This run uses the IHP SG13G2 PDK with a modified .lib file. The gates' delay, capacitance and power values were changed, so the results differ from those of the original IHP SG13G2. The other PDK files (.lef, .gds, wire RC) are unchanged.

[config.mk]
export PLATFORM = ihp-sg13g2
export DESIGN_NAME = serial_port_sequencer
export DESIGN_NICKNAME = d
export VERILOG_FILES = /design/src/rtl/serial_port_sequencer_pkg.sv /design/src/rtl/frame_bit_counter.sv /design/src/rtl/serial_port_sequencer.sv
export SDC_FILE = /design/constraint.sdc
export NUM_CORES = 1
export LEC_CHECK = 0
export BUFFER_PORTS_ARGS = -buffer_cell sg13g2_buf_4
export CORE_AREA = 18 18 81 84
export CTS_BUF_LIST = sg13g2_buf_4
export DETAILED_ROUTE_END_ITERATION = 8
export DIE_AREA = 0 0 99 102
export GPL_TIMING_DRIVEN = 0
export LIB_FILES = /design/modified/sg13g2_stdcell_typ_1p20V_25C.lib
export PLACE_DENSITY = 0.74
export SYNTH_ARGS = -nofsm -noshare
export SYNTH_HDL_FRONTEND = slang
export SYNTH_SLANG_ARGS = --single-unit
[constraint.sdc]
create_clock -name clock -period 1 [get_ports clock]
set_input_delay 0.05 -clock clock [delete_from_list [all_inputs] [get_ports clock]]
set_output_delay 0.05 -clock clock [all_outputs]
set_load 0.1 [all_outputs]
[src/rtl/serial_port_sequencer_pkg.sv]
// Shared types and constants for the serial port sequencer.
// Frame: start(0), 2 port bits, LEN_W length bits, N data bits, MSB first.
package serial_port_sequencer_pkg;

  localparam int LEN_W_DEF = 4;
  localparam int NPORTS    = 4;
  localparam int PORT_W    = 2;

  typedef enum logic [2:0] {
    S_IDLE = 3'd0,
    S_PORT = 3'd1,
    S_LEN  = 3'd2,
    S_DATA = 3'd3,
    S_DONE = 3'd4
  } state_t;

endpackage

[src/rtl/frame_bit_counter.sv]
// Loadable down-counter qualified by the bit tick.
// Shared by header bit counting and data remaining count.
module frame_bit_counter #(
  parameter int W = 4
) (
  input  logic         clock,
  input  logic         reset,
  input  logic         en,
  input  logic         load,
  input  logic         dec,
  input  logic [W-1:0] load_val,
  output logic [W-1:0] count,
  output logic         zero
);

  assign zero = (count == '0);

  // Saturates at zero so a stray decrement never wraps.
  always_ff @(posedge clock or posedge reset) begin
    if (reset) begin
      count <= '0;
    end else if (en) begin
      if (load)
        count <= load_val;
      else if (dec && !zero)
        count <= count - W'(1);
    end
  end

endmodule

[src/rtl/serial_port_sequencer.sv]
// Decodes serial frames and routes data bits to one of four ports.
// busy and done are registered; valid, dout and sh_en are combinational.
module serial_port_sequencer
  import serial_port_sequencer_pkg::*;
#(
  parameter int LEN_W = LEN_W_DEF,
  parameter int PORTS = NPORTS
) (
  input  logic             clock,
  input  logic             reset,
  input  logic             clkEN,
  input  logic             SerIn,
  output logic             sh_en,
  output logic [1:0]       port_q,
  output logic             busy,
  output logic [PORTS-1:0] valid,
  output logic [PORTS-1:0] dout,
  output logic             done
);

  state_t state, state_n;

  logic [PORT_W-1:0] port_r;
  logic [LEN_W-1:0]  len_r;
  logic [LEN_W-1:0]  len_n;
  logic [LEN_W-1:0]  cnt;
  logic [LEN_W-1:0]  cnt_val;
  logic              cnt_zero;
  logic              cnt_last;
  logic              cnt_load;
  logic              cnt_dec;
  logic              done_r;
  logic              busy_r;

  assign port_q   = port_r;
  assign done     = done_r;
  assign busy     = busy_r;
  assign len_n    = {len_r[LEN_W-2:0], SerIn};
  assign cnt_last = (cnt == LEN_W'(1));

  frame_bit_counter #(
    .W(LEN_W)
  ) u_cnt (
    .clock   (clock),
    .reset   (reset),
    .en      (clkEN),
    .load    (cnt_load),
    .dec     (cnt_dec),
    .load_val(cnt_val),
    .count   (cnt),
    .zero    (cnt_zero)
  );

  always_ff @(posedge clock or posedge reset) begin
    if (reset) begin
      state  <= S_IDLE;
      done_r <= 1'b0;
      busy_r <= 1'b0;
    end else begin
      state  <= state_n;
      done_r <= (state_n == S_DONE);
      busy_r <= (state_n != S_IDLE);
    end
  end

  always_ff @(posedge clock or posedge reset) begin
    if (reset) begin
      port_r <= '0;
      len_r  <= '0;
    end else if (clkEN) begin
      if (state == S_PORT)
        port_r <= {port_r[0], SerIn};
      if (state == S_LEN)
        len_r <= len_n;
    end
  end

  always_comb begin
    state_n = state;
    unique case (state)
      S_IDLE:
        if (clkEN && !SerIn)
          state_n = S_PORT;
      S_PORT:
        if (clkEN && cnt_last)
          state_n = S_LEN;
      S_LEN:
        if (clkEN && cnt_last)
          state_n = (len_n == '0) ? S_DONE : S_DATA;
      S_DATA:
        if (clkEN && (cnt_last || cnt_zero))
          state_n = S_DONE;
      S_DONE:
        state_n = S_IDLE;
      default:
        state_n = S_IDLE;
    endcase
  end

  always_comb begin
    sh_en    = 1'b0;
    valid    = '0;
    cnt_load = 1'b0;
    cnt_dec  = 1'b0;
    cnt_val  = '0;
    unique case (state)
      S_IDLE: begin
        cnt_load = !SerIn;
        cnt_val  = LEN_W'(PORT_W);
      end
      S_PORT: begin
        sh_en = clkEN;
        if (cnt_last) begin
          cnt_load = 1'b1;
          cnt_val  = LEN_W'(LEN_W);
        end else begin
          cnt_dec = 1'b1;
        end
      end
      S_LEN: begin
        if (cnt_last) begin
          cnt_load = 1'b1;
          cnt_val  = len_n;
        end else begin
          cnt_dec = 1'b1;
        end
      end
      S_DATA: begin
        valid[port_r] = 1'b1;
        cnt_dec       = 1'b1;
      end
      default: ;
    endcase
  end

  assign dout = valid & {PORTS{SerIn}};

endmodule

[ihp-sg13g2_excerpts/config.mk]
# Excerpt of ihp-sg13g2/config.mk
# A value set with ?= is a default, which the design's own settings replace.
export DONT_USE_CELLS += \
sg13g2_lgcp_1 \
sg13g2_sighold \
sg13g2_slgcp_1 \
sg13g2_dfrbp_2
export IO_PLACER_V ?= Metal2
export IO_PLACER_H ?= Metal3
export CORE_MARGIN ?= 17.5
export PLACE_DENSITY ?= 0.65
export MIN_ROUTING_LAYER    ?= Metal2
export MAX_ROUTING_LAYER    ?= Metal5
[ihp-sg13g2_excerpts/tech.lef]
# Excerpt of ihp-sg13g2/lef/sg13g2_tech.lef
LAYER Metal2
  TYPE ROUTING ;
  DIRECTION VERTICAL ;
  PITCH 0.48 ;
  WIDTH 0.20 ;
END Metal2
LAYER Metal3
  TYPE ROUTING ;
  DIRECTION HORIZONTAL ;
  PITCH 0.42 ;
  WIDTH 0.20 ;
END Metal3
LAYER Metal4
  TYPE ROUTING ;
  DIRECTION VERTICAL ;
  PITCH 0.48 ;
  WIDTH 0.20 ;
END Metal4
LAYER Metal5
  TYPE ROUTING ;
  DIRECTION HORIZONTAL ;
  PITCH 0.42 ;
  WIDTH 0.20 ;
END Metal5
# Excerpt of ihp-sg13g2/lef/sg13g2_stdcell.lef
SITE CoreSite
  CLASS CORE ;
  SIZE 0.48 BY 3.78 ;
END CoreSite
[ihp-sg13g2_excerpts/setRC.tcl]
# Excerpt of ihp-sg13g2/setRC.tcl
# Resistance in kohm and capacitance in pF, per um of wire. Final timing uses extracted values instead.
set_layer_rc -layer Metal2 -resistance 2.53519E-03 -capacitance 1.69121E-04
set_layer_rc -layer Metal3 -resistance 1.54329E-03 -capacitance 1.82832E-04
set_layer_rc -layer Metal4 -resistance 6.31424E-04 -capacitance 1.66454E-04
set_layer_rc -layer Metal5 -resistance 6.84051E-04 -capacitance 8.57431E-05
set_wire_rc -signal -resistance 2.07259E-03 -capacitance 1.73072E-04
set_wire_rc -clock -resistance 2.48603E-03 -capacitance 1.44812E-04
[ihp-sg13g2_excerpts/modified/cells.lib]
/* modified .lib: these are not the original PDK's values */
/* Excerpt of the modified library that the flow read. It holds, for a selection of cell families,
   the type with the most total area after synthesis of run 1. It also covers part of the worst
   setup path after synthesis of run 1. Some of that path's arcs have their delay table, with only
   the index points near the path's slews and loads. The other tables are samples, cut to their
   first index points. Everything else is left out. */
/* /design/modified/sg13g2_stdcell_typ_1p20V_25C.lib (modified) */
library (sg13g2_stdcell_typ_1p20V_25C) {
  delay_model : table_lookup;
  capacitive_load_unit (1,pf);
  leakage_power_unit : "1pW";
  time_unit : "1ns";
  voltage_unit : "1V";
  input_threshold_pct_fall : 50;
  input_threshold_pct_rise : 50;
  nom_voltage : 1.2;
  output_threshold_pct_fall : 50;
  output_threshold_pct_rise : 50;
  slew_lower_threshold_pct_fall : 20;
  slew_lower_threshold_pct_rise : 20;
  slew_upper_threshold_pct_fall : 80;
  slew_upper_threshold_pct_rise : 80;
  power_lut_template (POWER_7x7ds1) {
    variable_1 : input_transition_time;
    variable_2 : total_output_net_capacitance;
  }
  lu_table_template (TIMING_DELAY_7x7ds1) {
    variable_1 : input_net_transition;
    variable_2 : total_output_net_capacitance;
  }
  power_lut_template (passive_POWER_7x1ds1) {
    variable_1 : input_transition_time;
  }
  cell (sg13g2_a21oi_1) {
    area : 9.072;
    cell_leakage_power : 59.528;
    pin (Y) {
      direction : "output";
      function : "!((A1*A2)+B1)";
      timing () {
        related_pin : "A1";
        timing_sense : negative_unate;
        timing_type : combinational;
        cell_rise (TIMING_DELAY_7x7ds1) {
          index_1 ("0.0186, 0.0966, 0.174");
          index_2 ("0.001, 0.0234, 0.039");
          values ( \
            "0.041281, 0.157259, 0.236488", \
            "0.0639301, 0.185823, 0.265425", \
            "0.0763282, 0.209838, 0.290453" \
          );
        }
      }
    }
    pin (A1) {
      direction : "input";
      capacitance : 0.00295364;
    }
    pin (A2) {
      direction : "input";
      capacitance : 0.0029885;
    }
    pin (B1) {
      direction : "input";
      capacitance : 0.00282072;
    }
  }
  cell (sg13g2_and2_1) {
    area : 9.072;
    cell_leakage_power : 141.738;
    pin (X) {
      direction : "output";
      function : "(A*B)";
      timing () {
        related_pin : "A";
        timing_sense : positive_unate;
        timing_type : combinational;
        cell_rise (TIMING_DELAY_7x7ds1) {
          index_1 ("0.0186, 0.0966, 0.174");
          index_2 ("0.001, 0.0234, 0.039");
          values ( \
            "0.0822089, 0.167502, 0.221693", \
            "0.122124, 0.208624, 0.262721", \
            "0.148318, 0.235842, 0.29022" \
          );
        }
      }
    }
    pin (A) {
      direction : "input";
      capacitance : 0.00221203;
    }
    pin (B) {
      direction : "input";
      capacitance : 0.00220642;
    }
  }
  cell (sg13g2_buf_16) {
    area : 45.36;
    cell_leakage_power : 789.672;
    pin (X) {
      direction : "output";
      function : "A";
      timing () {
        related_pin : "A";
        timing_sense : positive_unate;
        timing_type : combinational;
        cell_fall (TIMING_DELAY_7x7ds1) {
          index_1 ("0.174, 0.3294");
          index_2 ("0.001, 0.3744");
          values ( \
            "0.0997968, 0.155615", \
            "0.12825, 0.187941" \
          );
        }
      }
      internal_power () {
        related_pin : "A";
        rise_power (POWER_7x7ds1) {
          index_1 ("0.0186, 0.0966, 0.174");
          index_2 ("0.001, 0.3744, 0.624");
          values ( \
            "0.123788, 0.137756, 0.138687", \
            "0.121842, 0.131536, 0.134754", \
            "0.123825, 0.129412, 0.130375" \
          );
        }
      }
    }
    pin (A) {
      direction : "input";
      capacitance : 0.0131284;
    }
  }
  cell (sg13g2_dfrbpq_1) {
    area : 48.9888;
    cell_leakage_power : 449.254;
    pin (Q) {
      direction : "output";
      function : "IQ";
      timing () {
        related_pin : "CLK";
        timing_sense : non_unate;
        timing_type : rising_edge;
        cell_fall (TIMING_DELAY_7x7ds1) {
          index_1 ("0.0186, 0.0966, 0.174");
          index_2 ("0.108, 0.18");
          values ( \
            "0.356808, 0.499908", \
            "0.39073, 0.534245", \
            "0.413405, 0.556469" \
          );
        }
      }
    }
    pin (CLK) {
      direction : "input";
      capacitance : 0.00315744;
      internal_power () {
        rise_power (passive_POWER_7x1ds1) {
          index_1 ("0.0186, 0.0966, 0.174");
          values ( \
            "0.0114887, 0.0110869, 0.0111144" \
          );
        }
      }
    }
    pin (D) {
      direction : "input";
      capacitance : 0.00161837;
    }
    pin (RESET_B) {
      direction : "input";
      capacitance : 0.00579879;
    }
    ff (IQ,IQN) {
      clear : "RESET_B'";
      clocked_on : "CLK";
      next_state : "D";
    }
  }
  cell (sg13g2_inv_1) {
    area : 5.4432;
    cell_leakage_power : 33.3917;
    pin (Y) {
      direction : "output";
      function : "!(A)";
      timing () {
        related_pin : "A";
        timing_sense : negative_unate;
        timing_type : combinational;
        cell_rise (TIMING_DELAY_7x7ds1) {
          index_1 ("0.0186, 0.0966, 0.174");
          index_2 ("0.001, 0.0234");
          values ( \
            "0.0150122, 0.0619747", \
            "0.0290784, 0.0929867", \
            "0.0361053, 0.117552" \
          );
        }
      }
    }
    pin (A) {
      direction : "input";
      capacitance : 0.0026954;
    }
  }
  cell (sg13g2_mux2_1) {
    area : 18.144;
    cell_leakage_power : 123.169;
    pin (X) {
      direction : "output";
      function : "(!S*A0)+(S*A1)";
      timing () {
        related_pin : "A0";
        timing_sense : positive_unate;
        timing_type : combinational;
        cell_rise (TIMING_DELAY_7x7ds1) {
          index_1 ("0.0186, 0.0966, 0.174");
          index_2 ("0.001, 0.0234, 0.039");
          values ( \
            "0.0878716, 0.166418, 0.21579", \
            "0.127371, 0.206288, 0.255768", \
            "0.154251, 0.234161, 0.283799" \
          );
        }
      }
    }
    pin (A0) {
      direction : "input";
      capacitance : 0.00250249;
    }
    pin (A1) {
      direction : "input";
      capacitance : 0.00259615;
    }
    pin (S) {
      direction : "input";
      capacitance : 0.00454528;
    }
  }
  cell (sg13g2_nand2_1) {
    area : 7.2576;
    pin (Y) {
      direction : "output";
      function : "!(A*B)";
      timing () {
        related_pin : "B";
        timing_sense : negative_unate;
        timing_type : combinational;
        cell_fall (TIMING_DELAY_7x7ds1) {
          index_1 ("0.0186, 0.0966");
          index_2 ("0.001, 0.0234");
          values ( \
            "0.0283993, 0.103822", \
            "0.0483525, 0.133699" \
          );
        }
      }
    }
    pin (A) {
      direction : "input";
      capacitance : 0.00305909;
    }
    pin (B) {
      direction : "input";
      capacitance : 0.00315681;
    }
  }
  cell (sg13g2_nand2b_2) {
    area : 14.5152;
    cell_leakage_power : 170.503;
    pin (Y) {
      direction : "output";
      function : "!(!A_N*B)";
    }
    pin (A_N) {
      direction : "input";
      capacitance : 0.00233166;
    }
    pin (B) {
      direction : "input";
      capacitance : 0.0059526;
    }
  }
  cell (sg13g2_nor2b_1) {
    area : 9.072;
    pin (Y) {
      direction : "output";
      function : "!(A+!B_N)";
      timing () {
        related_pin : "A";
        timing_sense : negative_unate;
        timing_type : combinational;
        cell_rise (TIMING_DELAY_7x7ds1) {
          index_1 ("0.0186, 0.0966");
          index_2 ("0.001, 0.0234, 0.039");
          values ( \
            "0.0250786, 0.119342, 0.183362", \
            "0.0413604, 0.144386, 0.208487" \
          );
        }
      }
    }
    pin (A) {
      direction : "input";
      capacitance : 0.00321583;
    }
    pin (B_N) {
      direction : "input";
      capacitance : 0.00249252;
    }
  }
  cell (sg13g2_nor4_1) {
    area : 10.8864;
    pin (Y) {
      direction : "output";
      function : "!(A+B+C+D)";
      timing () {
        related_pin : "D";
        timing_sense : negative_unate;
        timing_type : combinational;
        cell_rise (TIMING_DELAY_7x7ds1) {
          index_1 ("0.0186, 0.0966");
          index_2 ("0.0648, 0.108");
          values ( \
            "0.587256, 0.947133", \
            "0.606627, 0.966857" \
          );
        }
      }
    }
    pin (A) {
      direction : "input";
      capacitance : 0.00328543;
    }
    pin (B) {
      direction : "input";
      capacitance : 0.0033033;
    }
    pin (C) {
      direction : "input";
      capacitance : 0.00326956;
    }
    pin (D) {
      direction : "input";
      capacitance : 0.00311585;
    }
  }
  cell (sg13g2_nor4_2) {
    area : 21.7728;
    cell_leakage_power : 169.605;
    pin (Y) {
      direction : "output";
      function : "!(A+B+C+D)";
    }
    pin (A) {
      direction : "input";
      capacitance : 0.00633477;
    }
    pin (B) {
      direction : "input";
      capacitance : 0.00628888;
    }
    pin (C) {
      direction : "input";
      capacitance : 0.00623927;
    }
    pin (D) {
      direction : "input";
      capacitance : 0.00608737;
    }
  }
  cell (sg13g2_o21ai_1) {
    area : 9.072;
    cell_leakage_power : 70.9184;
    pin (Y) {
      direction : "output";
      function : "!((A1+A2)*B1)";
      timing () {
        related_pin : "A1";
        timing_sense : negative_unate;
        timing_type : combinational;
        cell_rise (TIMING_DELAY_7x7ds1) {
          index_1 ("0.0186, 0.0966");
          index_2 ("0.001, 0.0234");
          values ( \
            "0.0454522, 0.152066", \
            "0.0648368, 0.174102" \
          );
        }
      }
      internal_power () {
        related_pin : "B1";
        rise_power (POWER_7x7ds1) {
          index_1 ("0.0186, 0.0966");
          index_2 ("0.001, 0.0234, 0.039");
          values ( \
            "0.00186423, 0.00242956, 0.00242117", \
            "0.00169541, 0.00216974, 0.00221264" \
          );
        }
      }
    }
    pin (A1) {
      direction : "input";
      capacitance : 0.00256238;
    }
    pin (A2) {
      direction : "input";
      capacitance : 0.00253886;
    }
    pin (B1) {
      direction : "input";
      capacitance : 0.00243932;
    }
  }
  cell (sg13g2_or2_1) {
    area : 9.072;
    cell_leakage_power : 96.5118;
    pin (X) {
      direction : "output";
      function : "(A+B)";
      timing () {
        related_pin : "A";
        timing_sense : positive_unate;
        timing_type : combinational;
        cell_rise (TIMING_DELAY_7x7ds1) {
          index_1 ("0.0186, 0.0966");
          index_2 ("0.001, 0.0234, 0.039");
          values ( \
            "0.0620034, 0.134575, 0.182351", \
            "0.102883, 0.176031, 0.223865" \
          );
        }
      }
    }
    pin (A) {
      direction : "input";
      capacitance : 0.00212313;
    }
    pin (B) {
      direction : "input";
      capacitance : 0.00197552;
    }
  }
}
# results with the modified .lib
Word level (Yosys, flattened, before mapping)
Cells that the tools add are included.
- register bits after elaboration: 14
- word-level logic and storage cells: 51
- input port bits: 4
- mux-type cells: 19
- order comparisons: 2
- add/sub/neg operators: 1
- reductions and logical operators: 17
- equality and inequality tests: 5
- bitwise logic cells: 1
- operator list (cell ; number):
    2-to-1 mux 3 bit ; 6
    2-to-1 mux 4 bit ; 4
    one-hot mux 3 bit (4 select lines) ; 1
    one-hot mux 4 bit (3 select lines) ; 1
    logical NOT 4 bit ; 2
    == test 3 x 2 -> 1 bit, second input constant ; 2
    AND reduction 2 bit ; 3
    logical AND 1 bit ; 5
    AND 4 bit ; 1
    == test 4 x 1 -> 1 bit, second input constant ; 1
    2-to-1 mux 1 bit ; 4
    one-hot mux 1 bit (2 select lines) ; 2
    subtractor 4 x 1 -> 4 bit, second input constant ; 1
    == test 3 x 1 -> 1 bit, second input constant ; 1
    == test 3 bit, second input constant ; 1
    logical NOT 3 bit ; 1
    < comparator 2 x 3 -> 1 bit, second input constant ; 1
    nonzero test 3 bit ; 1
    demux 1 bit (select 2 bit) ; 1
    greater-or-equal comparator 2 x 1 -> 1 bit, second input constant ; 1
    logical NOT 1 bit ; 2
    nonzero test 2 bit ; 1
    OR reduction 2 bit ; 1
    logical OR 1 bit ; 1

Depth between registers and ports, before layout
Gate-level depths: netlist of run 1.
- depth after elaboration: 6
- gate-level depth with buffers: 6
- depth with buffers taken out: 5

By module
A second synthesis of run 1 with hierarchy kept.
- cells, all modules: 113
- area total of the unflattened synthesis: 1643.7 um2
- modules (own cells, without submodules) (module ; cells an instance ; instances ; area each (um2)):
    serial_port_sequencer ; 80 ; 1 ; 1181.1
    frame_bit_counter ; 33 ; 1 ; 462.6

Worst setup path after synthesis of run 1
OpenSTA, ideal clock, no wires.
- path type: flip-flop to output port
- from: register, netlist name done
- to: output port dout[0]
- setup slack: -590 ps
- path buffers: 1
- cell stages (with the launch flop): 5
- data arrival time: 1540 ps
- path through: dfrbpq_1 -> buf_16 -> nor2b_1 -> nand2_1 -> nor4_1
- RTL lines (item ; RTL line ; text):
    end, declared ; serial_port_sequencer.sv:17 ; output logic [PORTS-1:0] dout,

Use of the excerpt's cells after synthesis of run 1
- instances and area (cell type ; number ; total area (um2)):
    dfrbpq_1 ; 13 ; 636.9
    buf_16 ; 4 ; 181.4
    o21ai_1 ; 11 ; 99.8
    nor4_2 ; 4 ; 87.1
    mux2_1 ; 4 ; 72.6
    nor4_1 ; 6 ; 65.3
    nand2b_2 ; 4 ; 58.1
    inv_1 ; 9 ; 49.0
    a21oi_1 ; 5 ; 45.4
    nand2_1 ; 5 ; 36.3
    nor2b_1 ; 3 ; 27.2
    or2_1 ; 2 ; 18.1
    and2_1 ; 1 ; 9.1
    types not in the excerpt (14) ; 31 ; 319.2
    all cells ; 102 ; 1705.4

Worst setup path after synthesis of run 1, arc by arc
OpenSTA, ideal clock, no wires.
- path type: flip-flop to output port
- launch clock arrival: 0.0000 ns
- arcs (cell type ; arc ; edges ; input slew (ns) ; fanout ; load (pF) ; arc delay (ns) ; arrival at the output (ns)):
    dfrbpq_1 ; CLK to Q ; rise to fall ; 0.0000 ; 2 ; 0.1129 ; 0.3585 ; 0.3585
    buf_16 ; A to X ; fall to fall ; 0.3114 ; 9 ; 0.0335 ; 0.1301 ; 0.4886
    nor2b_1 ; A to Y ; fall to rise ; 0.0282 ; 3 ; 0.0097 ; 0.0640 ; 0.5526
    nand2_1 ; B to Y ; rise to fall ; 0.0701 ; 5 ; 0.0146 ; 0.0915 ; 0.6441
    nor4_1 ; D to Y ; fall to rise ; 0.0781 ; 1 ; 0.1000 ; 0.8955 ; 1.5396
- data arrival time: 1.5396 ns
- required time: 0.9500 ns
- setup slack: -0.5896 ns

# results with the modified .lib
==> results.py, run 1 <==
metrics = {
    "die": {
        "rows": 17,
        "die_width_um": 99,
        "initial_utilization_pct": 42.53,
        "io-pin-count": 17,
        "die_y_um": 102,
        "die_area_sq_um": 10100,
        "fp.coreArea_sq_um": 4010,
        "n_tap_cell": 0,
    },
    "clock_network": {
        "insertion_delay_ns": 0.14,
        "clock-root-buffer": "buf_4",
        "tritoncts": "done",
        "clock_path_buffers": 2,
        "numCtsBuffers": 3,
        "clock-sinks": 13,
        "clk_pin_slew_ns": 0.04,
        "htreeDepth": 1,
        "cts_hold_buf": 0,
    },
    "logic_synthesis": {
        "synth_flop_cell": "dfrbpq_1",
        "yosysWarnings": 1,
        "syn-num-nets": 106,
        "yosys_register_bits": 13,
        "netlist_area_sq_um": 1706,
        "syn-instance-count": 102,
        "synth_cell_types": 27,
        "ys_seq_area_share_pct": 37.34,
        "avgSynthCellArea_sq_um": 16.72,
    },
    "global_routing": {
        "grt_pass1_vias": 796,
        "grt-ovfl-total": 0,
        "antenna_found_initial": 0,
        "grt.total_usage_pct": 4.370,
        "grt_max_degree": 9,
        "grt_pass1_wl_um": 4780,
    },
    "finish": {
        "n_antenna_cell": 0,
        "final_net_count": 134,
        "layout_common_cells": "buf_4, o21ai_1, dfrbpq_1",
        "fin_cells": 129,
        "layout_commonest_cell": "buf_4",
        "synthToLayoutAreaGrowth_pct": 27.45,
        "drive_above_1_share_pct": 44.96,
        "n_fill_cell": 216,
        "fin_area_sq_um": 2174,
        "post-route-util_pct": 54.21,
    },
    "critical_path": {
        "arrival_ns": 0.88,
        "r2r_end": "u_cnt.count[1]",
        "endpoint_kind": "output port",
        "critPathKind": "reg2out",
        "ff2ff_path_depth": 7,
        "critPathMaxFanout": 8,
        "reg2reg_slack_ns": 0.13,
        "start_kind": "flip-flop",
        "r2r_start": "u_cnt.count[0]",
        "worst-endpoint-required_ns": 0.95,
    },
    "route": {
        "viasPerCell": 6.016,
        "firstDrtPassIters": 4,
        "drtAntennaViolNets": 0,
        "drt-metal2-wl_um": 1693,
        "vias": 776,
        "drc": 0,
        "route.metal3.wl_um": 1132,
        "post_drt_wl_per_cell_um": 22.50,
        "drt_iter0_markers": 62,
        "wirelength_um": 2902,
        "metal4WireLength_um": 77,
    },
    "sta": {
        "hold_viol_final": 0,
        "final-setup-viol-count": 0,
        "slew_viol_final": 0,
        "rsz0062_at_grt": "false",
        "min_period_over_period_pct": 93.20,
        "finClkSkew_ns": 0.004477,
        "relSlewSlack_pct": 90.34,
        "fin_crit_ns": 0.9320,
        "fanout_violations": 0,
        "worst_pin_slew_ns": 0.2423,
        "fmax_mhz": 1073,
    },
    "pwr": {
        "clock_power_share_pct": 10.3,
        "power_density_nw_per_um2": 1628,
        "internal_power_uw": 2411,
        "p_sw_share_pct": 31.84,
        "irDropWorstVdd_uv": 9204,
        "leakage_uw": 0.1154,
        "seqPwrFrac_pct": 33.5,
        "switchingPower_uw": 1127,
        "pwr-share-comb_pct": 56.2,
    },
    "worst_hold_path": {
        "min_path_cells": 3,
        "min_from": "clkEN",
        "worstHoldPathType": "in2reg",
        "holdPathEnd": "busy",
    },
    "placed_design": {
        "placed_cell_area_sq_um": 2052,
        "hpwl_um": 2265,
        "port_buffers": 16,
        "dpl.cell_count": 123,
        "place_congestion": 0.4511,
    },
    "status": {
        "outcome": "complete, no violations",
    },
    "job": {
        "cap_violations": 0,
    },
}
[Yosys cell counts (2+ instances only)]
library cell / instances / area, sq um
dfrbpq_1: 13 / 636.9
o21ai_1: 11 / 99.79
inv_1: 9 / 48.99
nor2_1: 8 / 58.06
nor3_1: 7 / 63.50
nor4_1: 6 / 65.32
a21oi_1: 5 / 45.36
nand2_1: 5 / 36.29
buf_16: 4 / 181.4
mux2_1: 4 / 72.58
nand2b_2: 4 / 58.06
nor4_2: 4 / 87.09
a22oi_1: 3 / 32.55
nor2b_1: 3 / 27.22
nand3_1: 2 / 18.14
nor2_2: 2 / 21.77
or2_1: 2 / 18.14
[metal layers]
layer | track usage, % | part of all wire, % | vias up
Metal3 | 6.206 | 39 | 18
Metal1 | - | - | 417
Metal2 | 11.85 | 58 | 341
Metal4 | 0 | 2.7 | 0
Metal5 | 0 | 0 | -
[stage by stage]
stage          power [uW]  hold slack [ns]  setup TNS [ns]  setup WS (ns)
2_1_floorplan        2761           0.1410         -0.1496       -0.05385
5_1_grt              3706          0.05839               0        0.01444
4_1_cts              3521          0.05492               0        0.01338
3_5_place_dp         3140           0.2086               0         0.1048
3_3_place_gp         3097           0.2061               0         0.2154
6_report             3538          0.05940               0        0.06805
[what timing repair did]
| action | 4_1_cts | 5_1_grt |
|---|---|---|
| setup buffers | 2 | 0 |
| resized for setup | 0 | 8 |
| endpoints found under the setup margin | 4 | 6 |
| pin swaps | 1 | 1 |
[registers in the layout, indices dropped and copies added, names as in the netlist]
name,cells
done,1
len_r,3
u_cnt.count,4
busy,1
port_q,2
state,2
[cell type report]
cell class	instances	area [sq um]	share of cell area (%)
multi-input cells	73	858.2	39.48
flip-flops and latches	13	642.3	29.55
repair buffers	23	332.0	15.28
plain buffers	7	234.1	10.77
clock buffers	4	58.06	2.671
inverters	9	48.99	2.254
[power by group through the flow]
stage	combinational (uW)	sequential [uW]	clock, uW
after floorplan	1390	1370	0
after global placement	1910	1190	0
after detailed placement	1950	1190	0
after CTS	1960	1190	378
after global routing	2100	1210	402
final	1990	1180	364
[worst max path at each step]
stage / startpoint / end / slack [ns] / cells after the start
after global routing: done / dout[1] / 0.01 / 7
after global placement: state[0] / dout[1] / 0.22 / 5
after CTS: done / dout[0] / 0.01 / 6
after detailed placement: state[1] / u_cnt.count[0] / 0.10 / 7
after floorplan: done / dout[0] / -0.05 / 4
final: done / dout[1] / 0.07 / 7
[cell families (layout without fill, tap and decap cells)]
group / Yosys count / in the layout / share of synthesized area [%]
muxes: 4 / 4 / 4.256
and+or+nand+nor: 48 / 48 / 30.21
DFF: 13 / 13 / 37.34
buffers and inverters: 16 / 43 / 16.17
AOI/OAI and AO/OA: 21 / 21 / 12.02
[critical path, cell delays in order (launching register included)]
cell	delay, ns
dfrbpq_2	0.18
buf_16	0.06
buf_4	0.07
nor2b_2	0.06
nand3_1	0.11
buf_2	0.09
nor3_2	0.08
buf_8	0.10
Note: power is estimated with default switching activity, not from simulation.
==> inputs of run 2 (changes only) <==
Settings changed: PLACE_DENSITY 0.74 to not set, SYNTH_HIERARCHICAL set to 1.
# results with the modified .lib
==> results.py, run 2 <==
metrics = {
    "placed_design": {
        "place_congestion": 0.4517,
        "place_ws_ns": -0.01773,
        "hpwl_um": 2555,
        "port_buffers": 16,
        "placed_cell_area_sq_um": 1980,
    },
    "pwr": {
        "internal_power_uw": 2228,
        "finalPower_uw": 3452,
        "seqPwrFrac_pct": 34.4,
        "p_sw_share_pct": 35.46,
        "leakage_uw": 0.1096,
        "power_density_nw_per_um2": 1585,
        "irDropWorstVdd_uv": 7651,
        "clock_power_share_pct": 10.2,
        "switchingPower_uw": 1224,
        "pwr-share-comb_pct": 55.4,
    },
    "route": {
        "drtAntennaViolNets": 0,
        "viasPerCell": 6.217,
        "post_drt_wl_per_cell_um": 22.30,
        "drt_iter0_markers": 89,
        "wirelength_um": 3389,
        "firstDrtPassIters": 4,
        "drc": 0,
        "vias": 945,
    },
    "die": {
        "rows": 17,
        "die_area_sq_um": 10100,
        "n_tap_cell": 0,
        "die_y_um": 102,
        "io-pin-count": 17,
        "fp.coreArea_sq_um": 4010,
        "die_width_um": 99,
        "initial_utilization_pct": 41.00,
    },
    "global_routing": {
        "grt_max_degree": 9,
        "grt-ovfl-total": 0,
        "grt.total_usage_pct": 4.777,
        "grt_pass1_vias": 928,
        "grt_pass1_wl_um": 5536,
        "antenna_found_initial": 0,
    },
    "finish": {
        "drive_above_1_share_pct": 35.53,
        "reg_top3": "u_cnt/count (4), len_r (3)",
        "layout_common_cells": "buf_4, buf_1, o21ai_1",
        "largest_reg_flops": 4,
        "final_net_count": 157,
        "post-route-util_pct": 54.30,
        "layout_commonest_cell": "buf_4",
        "top_register": "u_cnt/count",
        "synthToLayoutAreaGrowth_pct": 32.45,
        "fin_area_sq_um": 2177,
        "n_antenna_cell": 0,
    },
    "logic_synthesis": {
        "synth_top_area_share_pct": 38.75,
        "syn-instance-count": 113,
        "synthTopCellsByArea": "dfrbpq_1, o21ai_1, mux2_1",
        "netlist_area_sq_um": 1644,
        "synth.most_common_cell": "o21ai_1",
        "synth_flop_cell": "dfrbpq_1",
        "avgSynthCellArea_sq_um": 14.55,
        "synthTopCellsByCount": "o21ai_1, dfrbpq_1, nand2_1",
        "syn-num-nets": 117,
        "yosys_register_bits": 13,
        "ys_seq_area_share_pct": 38.75,
        "synth_cell_types": 29,
        "yosysTopAreaCell": "dfrbpq_1",
        "yosysWarnings": 4,
    },
    "worst_hold_path": {
        "worstHoldPathType": "in2async",
    },
    "clock_network": {
        "clock_path_buffers": 2,
        "clk_pin_slew_ns": 0.04,
        "cts_hold_buf": 0,
        "clock-root-buffer": "buf_4",
        "tritoncts": "done",
        "insertion_delay_ns": 0.13,
        "clock-sinks": 13,
        "htreeDepth": 1,
        "numCtsBuffers": 3,
    },
    "sta": {
        "relSlewSlack_pct": 92.79,
        "final-setup-viol-count": 0,
        "slew_viol_final": 0,
        "fin_crit_ns": 0.9506,
        "fmax_mhz": 1052,
        "fin_setup_tns_ns": 0,
        "finClkSkew_ns": 0.0008471,
        "worst_pin_slew_ns": 0.1809,
        "setup_ws_ns": 0.04936,
        "min_period_over_period_pct": 95.06,
        "hold_viol_final": 0,
        "rsz0062_at_grt": "true",
        "fanout_violations": 0,
    },
    "status": {
        "outcome": "complete, no violations",
    },
    "critical_path": {
        "arrival_ns": 0.97,
        "endpoint_kind": "flip-flop",
        "start_kind": "flip-flop",
        "critPathKind": "reg2reg",
        "critPathMaxFanout": 8,
        "worst-endpoint-required_ns": 1.02,
    },
    "job": {
        "cap_violations": 0,
    },
}
## run 2: power by group through the flow
stage               Sequential, uW  Clock [uW]  Combinational [uW]
CTS                           1200         359                1740
floorplan                     1370           0                1090
global placement              1190           0                1640
detailed placement            1200           0                1680
global route                  1210         377                2040
finish                        1190         351                1910
## run 2: final cells by class
cell class | instances | area, sq um
buffer | 5 | 92.53
clock buffer | 4 | 58.06
fill | 240 | 1833
inverter | 9 | 48.99
multi-input combinational | 86 | 930.8
sequential | 13 | 651.4
timing repair buffer | 35 | 395.5
## run 2: final timing paths
kind / from / endpoint / slack (ns) / cells past startpoint
min in group clock: SerIn / port_q[0] / 0.12 / 2
max reg2reg: state[1] / u_cnt/count[0] / 0.05 / 10
min: reset / state[1] / 0.1 / 2
max in group asynchronous: reset / state[0] / 0.68 / 3
min reg2reg: len_r[0] / len_r[0] / 0.27 / 2
max: state[1] / u_cnt/count[0] / 0.05 / 10
## run 2: cell families after synthesis
group	synth area share, %
AND/OR/NAND/NOR	32.01
multiplexers	5.519
flip-flops	38.75
buffers and inverters	8.610
AO/OA/AOI/OAI	15.11
## run 2: critical path, stage by stage (launching register included)
cell and delay, ns:
dfrbpq_2 0.18, buf_16 0.05, buf_2 0.08, inv_1 0.06, nand2_1 0.04, a21oi_1 0.05, nor3_1 0.06, buf_2 0.08
and2_2 0.14, a22oi_1 0.07, o21ai_1 0.03
## run 2: metal layers
layer,track usage (%),wire length [um],vias to the layer above,part of all wire [%]
Metal4,0,163,0,4.8
Metal5,0,0,-,0
Metal2,12.93,1966,421,58
Metal3,6.800,1259,42,37
Metal1,-,-,482,-
## run 2: per-stage QoR
stage | instances | hold slack [ns]
final | 152 | 0.09515
after global routing | 152 | 0.09596
after CTS | 143 | 0.09825
after detailed placement | 135 | 0.2375
after global placement | 129 | 0.2101
after floorplan | 113 | 0.1199
## run 2: repair_timing
item | CTS | global route
pin swaps | 2 | 5
setup buffers | 4 | 9
gates resized for setup | 5 | 7
endpoints found under the setup margin | 10 | 7
==> inputs of run 3 (changes only) <==
Settings changed: CORE_AREA 18 18 81 84 to 35 35 98 101, DIE_AREA 0 0 99 102 to 0 0 133 136.
# results with the modified .lib
==> results.py, run 3 (same netlist as run 2, synthesis figures left out) <==
metrics = {
    "status": {
        "outcome": "complete, no violations",
    },
    "sta": {
        "slew_viol_final": 0,
        "worst_pin_slew_ns": 0.1991,
        "min_period_over_period_pct": 99.37,
        "relSlewSlack_pct": 92.06,
        "fanout_violations": 0,
        "finClkSkew_ns": 0.0008821,
        "hold_viol_final": 0,
        "rsz0062_at_grt": "true",
        "fin_setup_tns_ns": 0,
        "final-setup-viol-count": 0,
        "fin_crit_ns": 0.9937,
        "setup_ws_ns": 0.006251,
        "fmax_mhz": 1006,
    },
    "finish": {
        "fin_area_sq_um": 2174,
        "post-route-util_pct": 57.16,
        "n_antenna_cell": 0,
        "final_net_count": 155,
        "layout_commonest_cell": "buf_4",
        "layout_common_cells": "buf_4, buf_1, o21ai_1",
        "drive_above_1_share_pct": 38.00,
        "reg_top3": "u_cnt/count (4), len_r (3)",
        "largest_reg_flops": 4,
        "fin_cells": 150,
        "synthToLayoutAreaGrowth_pct": 32.23,
        "top_register": "u_cnt/count",
    },
    "job": {
        "cap_violations": 0,
    },
    "die": {
        "die_y_um": 136,
        "n_tap_cell": 0,
        "die_area_sq_um": 18090,
        "die_width_um": 133,
        "initial_utilization_pct": 43.23,
        "rows": 16,
        "io-pin-count": 17,
        "fp.coreArea_sq_um": 3803,
    },
    "pwr": {
        "leakage_uw": 0.1005,
        "irDropWorstVdd_uv": 11800,
        "power_density_nw_per_um2": 1583,
    },
    "worst_hold_path": {
        "worstHoldPathType": "in2async",
    },
    "placed_design": {
        "place_ws_ns": -0.03097,
        "place_congestion": 0.4535,
        "dpl.cell_count": 135,
        "hpwl_um": 2992,
        "port_buffers": 16,
        "placed_cell_area_sq_um": 1980,
    },
    "critical_path": {
        "worst-endpoint-required_ns": 1.02,
        "start_kind": "flip-flop",
        "critPathKind": "reg2reg",
        "critPathMaxFanout": 5,
        "ff2ff_path_depth": 8,
        "r2r_start": "u_cnt/count[2]",
        "endpoint_kind": "flip-flop",
        "r2r_end": "u_cnt/count[2]",
        "arrival_ns": 1.01,
        "reg2reg_slack_ns": 0.006,
    },
    "clock_network": {
        "clock_path_buffers": 2,
        "insertion_delay_ns": 0.14,
        "clk_pin_slew_ns": 0.04,
        "htreeDepth": 1,
        "cts_hold_buf": 0,
        "numCtsBuffers": 3,
        "clock-sinks": 13,
        "tritoncts": "done",
        "clock-root-buffer": "buf_4",
    },
    "route": {
        "drc": 0,
        "vias": 931,
        "wirelength_um": 3730,
        "drt_iter0_markers": 46,
        "drtAntennaViolNets": 0,
        "firstDrtPassIters": 4,
        "post_drt_wl_per_cell_um": 24.87,
        "viasPerCell": 6.207,
    },
    "global_routing": {
        "grt.total_usage_pct": 2.823,
        "grt_pass1_vias": 950,
        "grt_max_degree": 9,
        "grt-ovfl-total": 0,
        "grt_pass1_wl_um": 5882,
        "antenna_found_initial": 0,
    },
}
## run 3: cell count changes in the layout (fill, tap and decap cells not counted), sizes merged
cell  before  now
buf       44   42
## run 3: power by group
group	internal [uW]	switching, uW	total (uW)
Clock	248	108	356
Sequential	1060	130	1190
Combinational	905	990	1900
Total	2210	1230	3440
## run 3: per-layer routing
layer / share of wire, % / wire length, um / vias up / track usage (%)
Metal1: - / - / 481 / -
Metal2: 62 / 2301 / 421 / 7.911
Metal3: 36 / 1337 / 29 / 3.869
Metal4: 2.5 / 92 / 0 / 0
Metal5: 0 / 0 / - / 0
## run 3: cell type report
| cell class | count | area, sq um |
|---|---|---|
| Buffer | 5 | 92.53 |
| Clock buffer | 4 | 58.06 |
| Fill cell | 211 | 1629 |
| Inverter | 9 | 50.80 |
| Multi-Input combinational cell | 86 | 943.5 |
| Sequential cell | 13 | 651.4 |
| Timing Repair Buffer | 33 | 377.4 |
## run 3: per-stage QoR
| step | hold WS [ns] | power [uW] |
|---|---|---|
| after CTS | 0.08969 | 3330 |
| after floorplan | 0.1199 | 2458 |
| after global placement | 0.2136 | 2852 |
| final | 0.09152 | 3440 |
| after detailed placement | 0.2331 | 2905 |
| after global routing | 0.09387 | 3601 |
## run 3: worst max-delay path by stage
| stage | start | to | slack [ns] | cells past startpoint |
|---|---|---|---|---|
| after floorplan | done | port_q[1] | -0.27 | 4 |
| after CTS | state[0] | u_cnt/count[0] | 0.01 | 7 |
| after detailed placement | state[1] | u_cnt/count[0] | -0.03 | 10 |
| after global placement | u_cnt/count[2] | u_cnt/count[0] | -0.01 | 8 |
| after global routing | u_cnt/count[2] | u_cnt/count[0] | -0.04 | 8 |
| final | u_cnt/count[2] | u_cnt/count[2] | 0.006 | 8 |
## run 3: repair_timing
action | in CTS | in global routing
endpoints found under the setup margin | 11 | 10
resized for setup | 5 | 11
setup buffers | 4 | 7
cloned | 0 | 0
pin swaps | 1 | 3
## run 3: worst max-delay path, cell delays in order, from the launching register on
cell and delay, ns:
dfrbpq_2 0.18, or2_1 0.14, o21ai_1 0.12, a21oi_2 0.08, nor3_2 0.05, buf_2 0.08, and2_2 0.14, nor2_1 0.03
a22oi_1 0.07
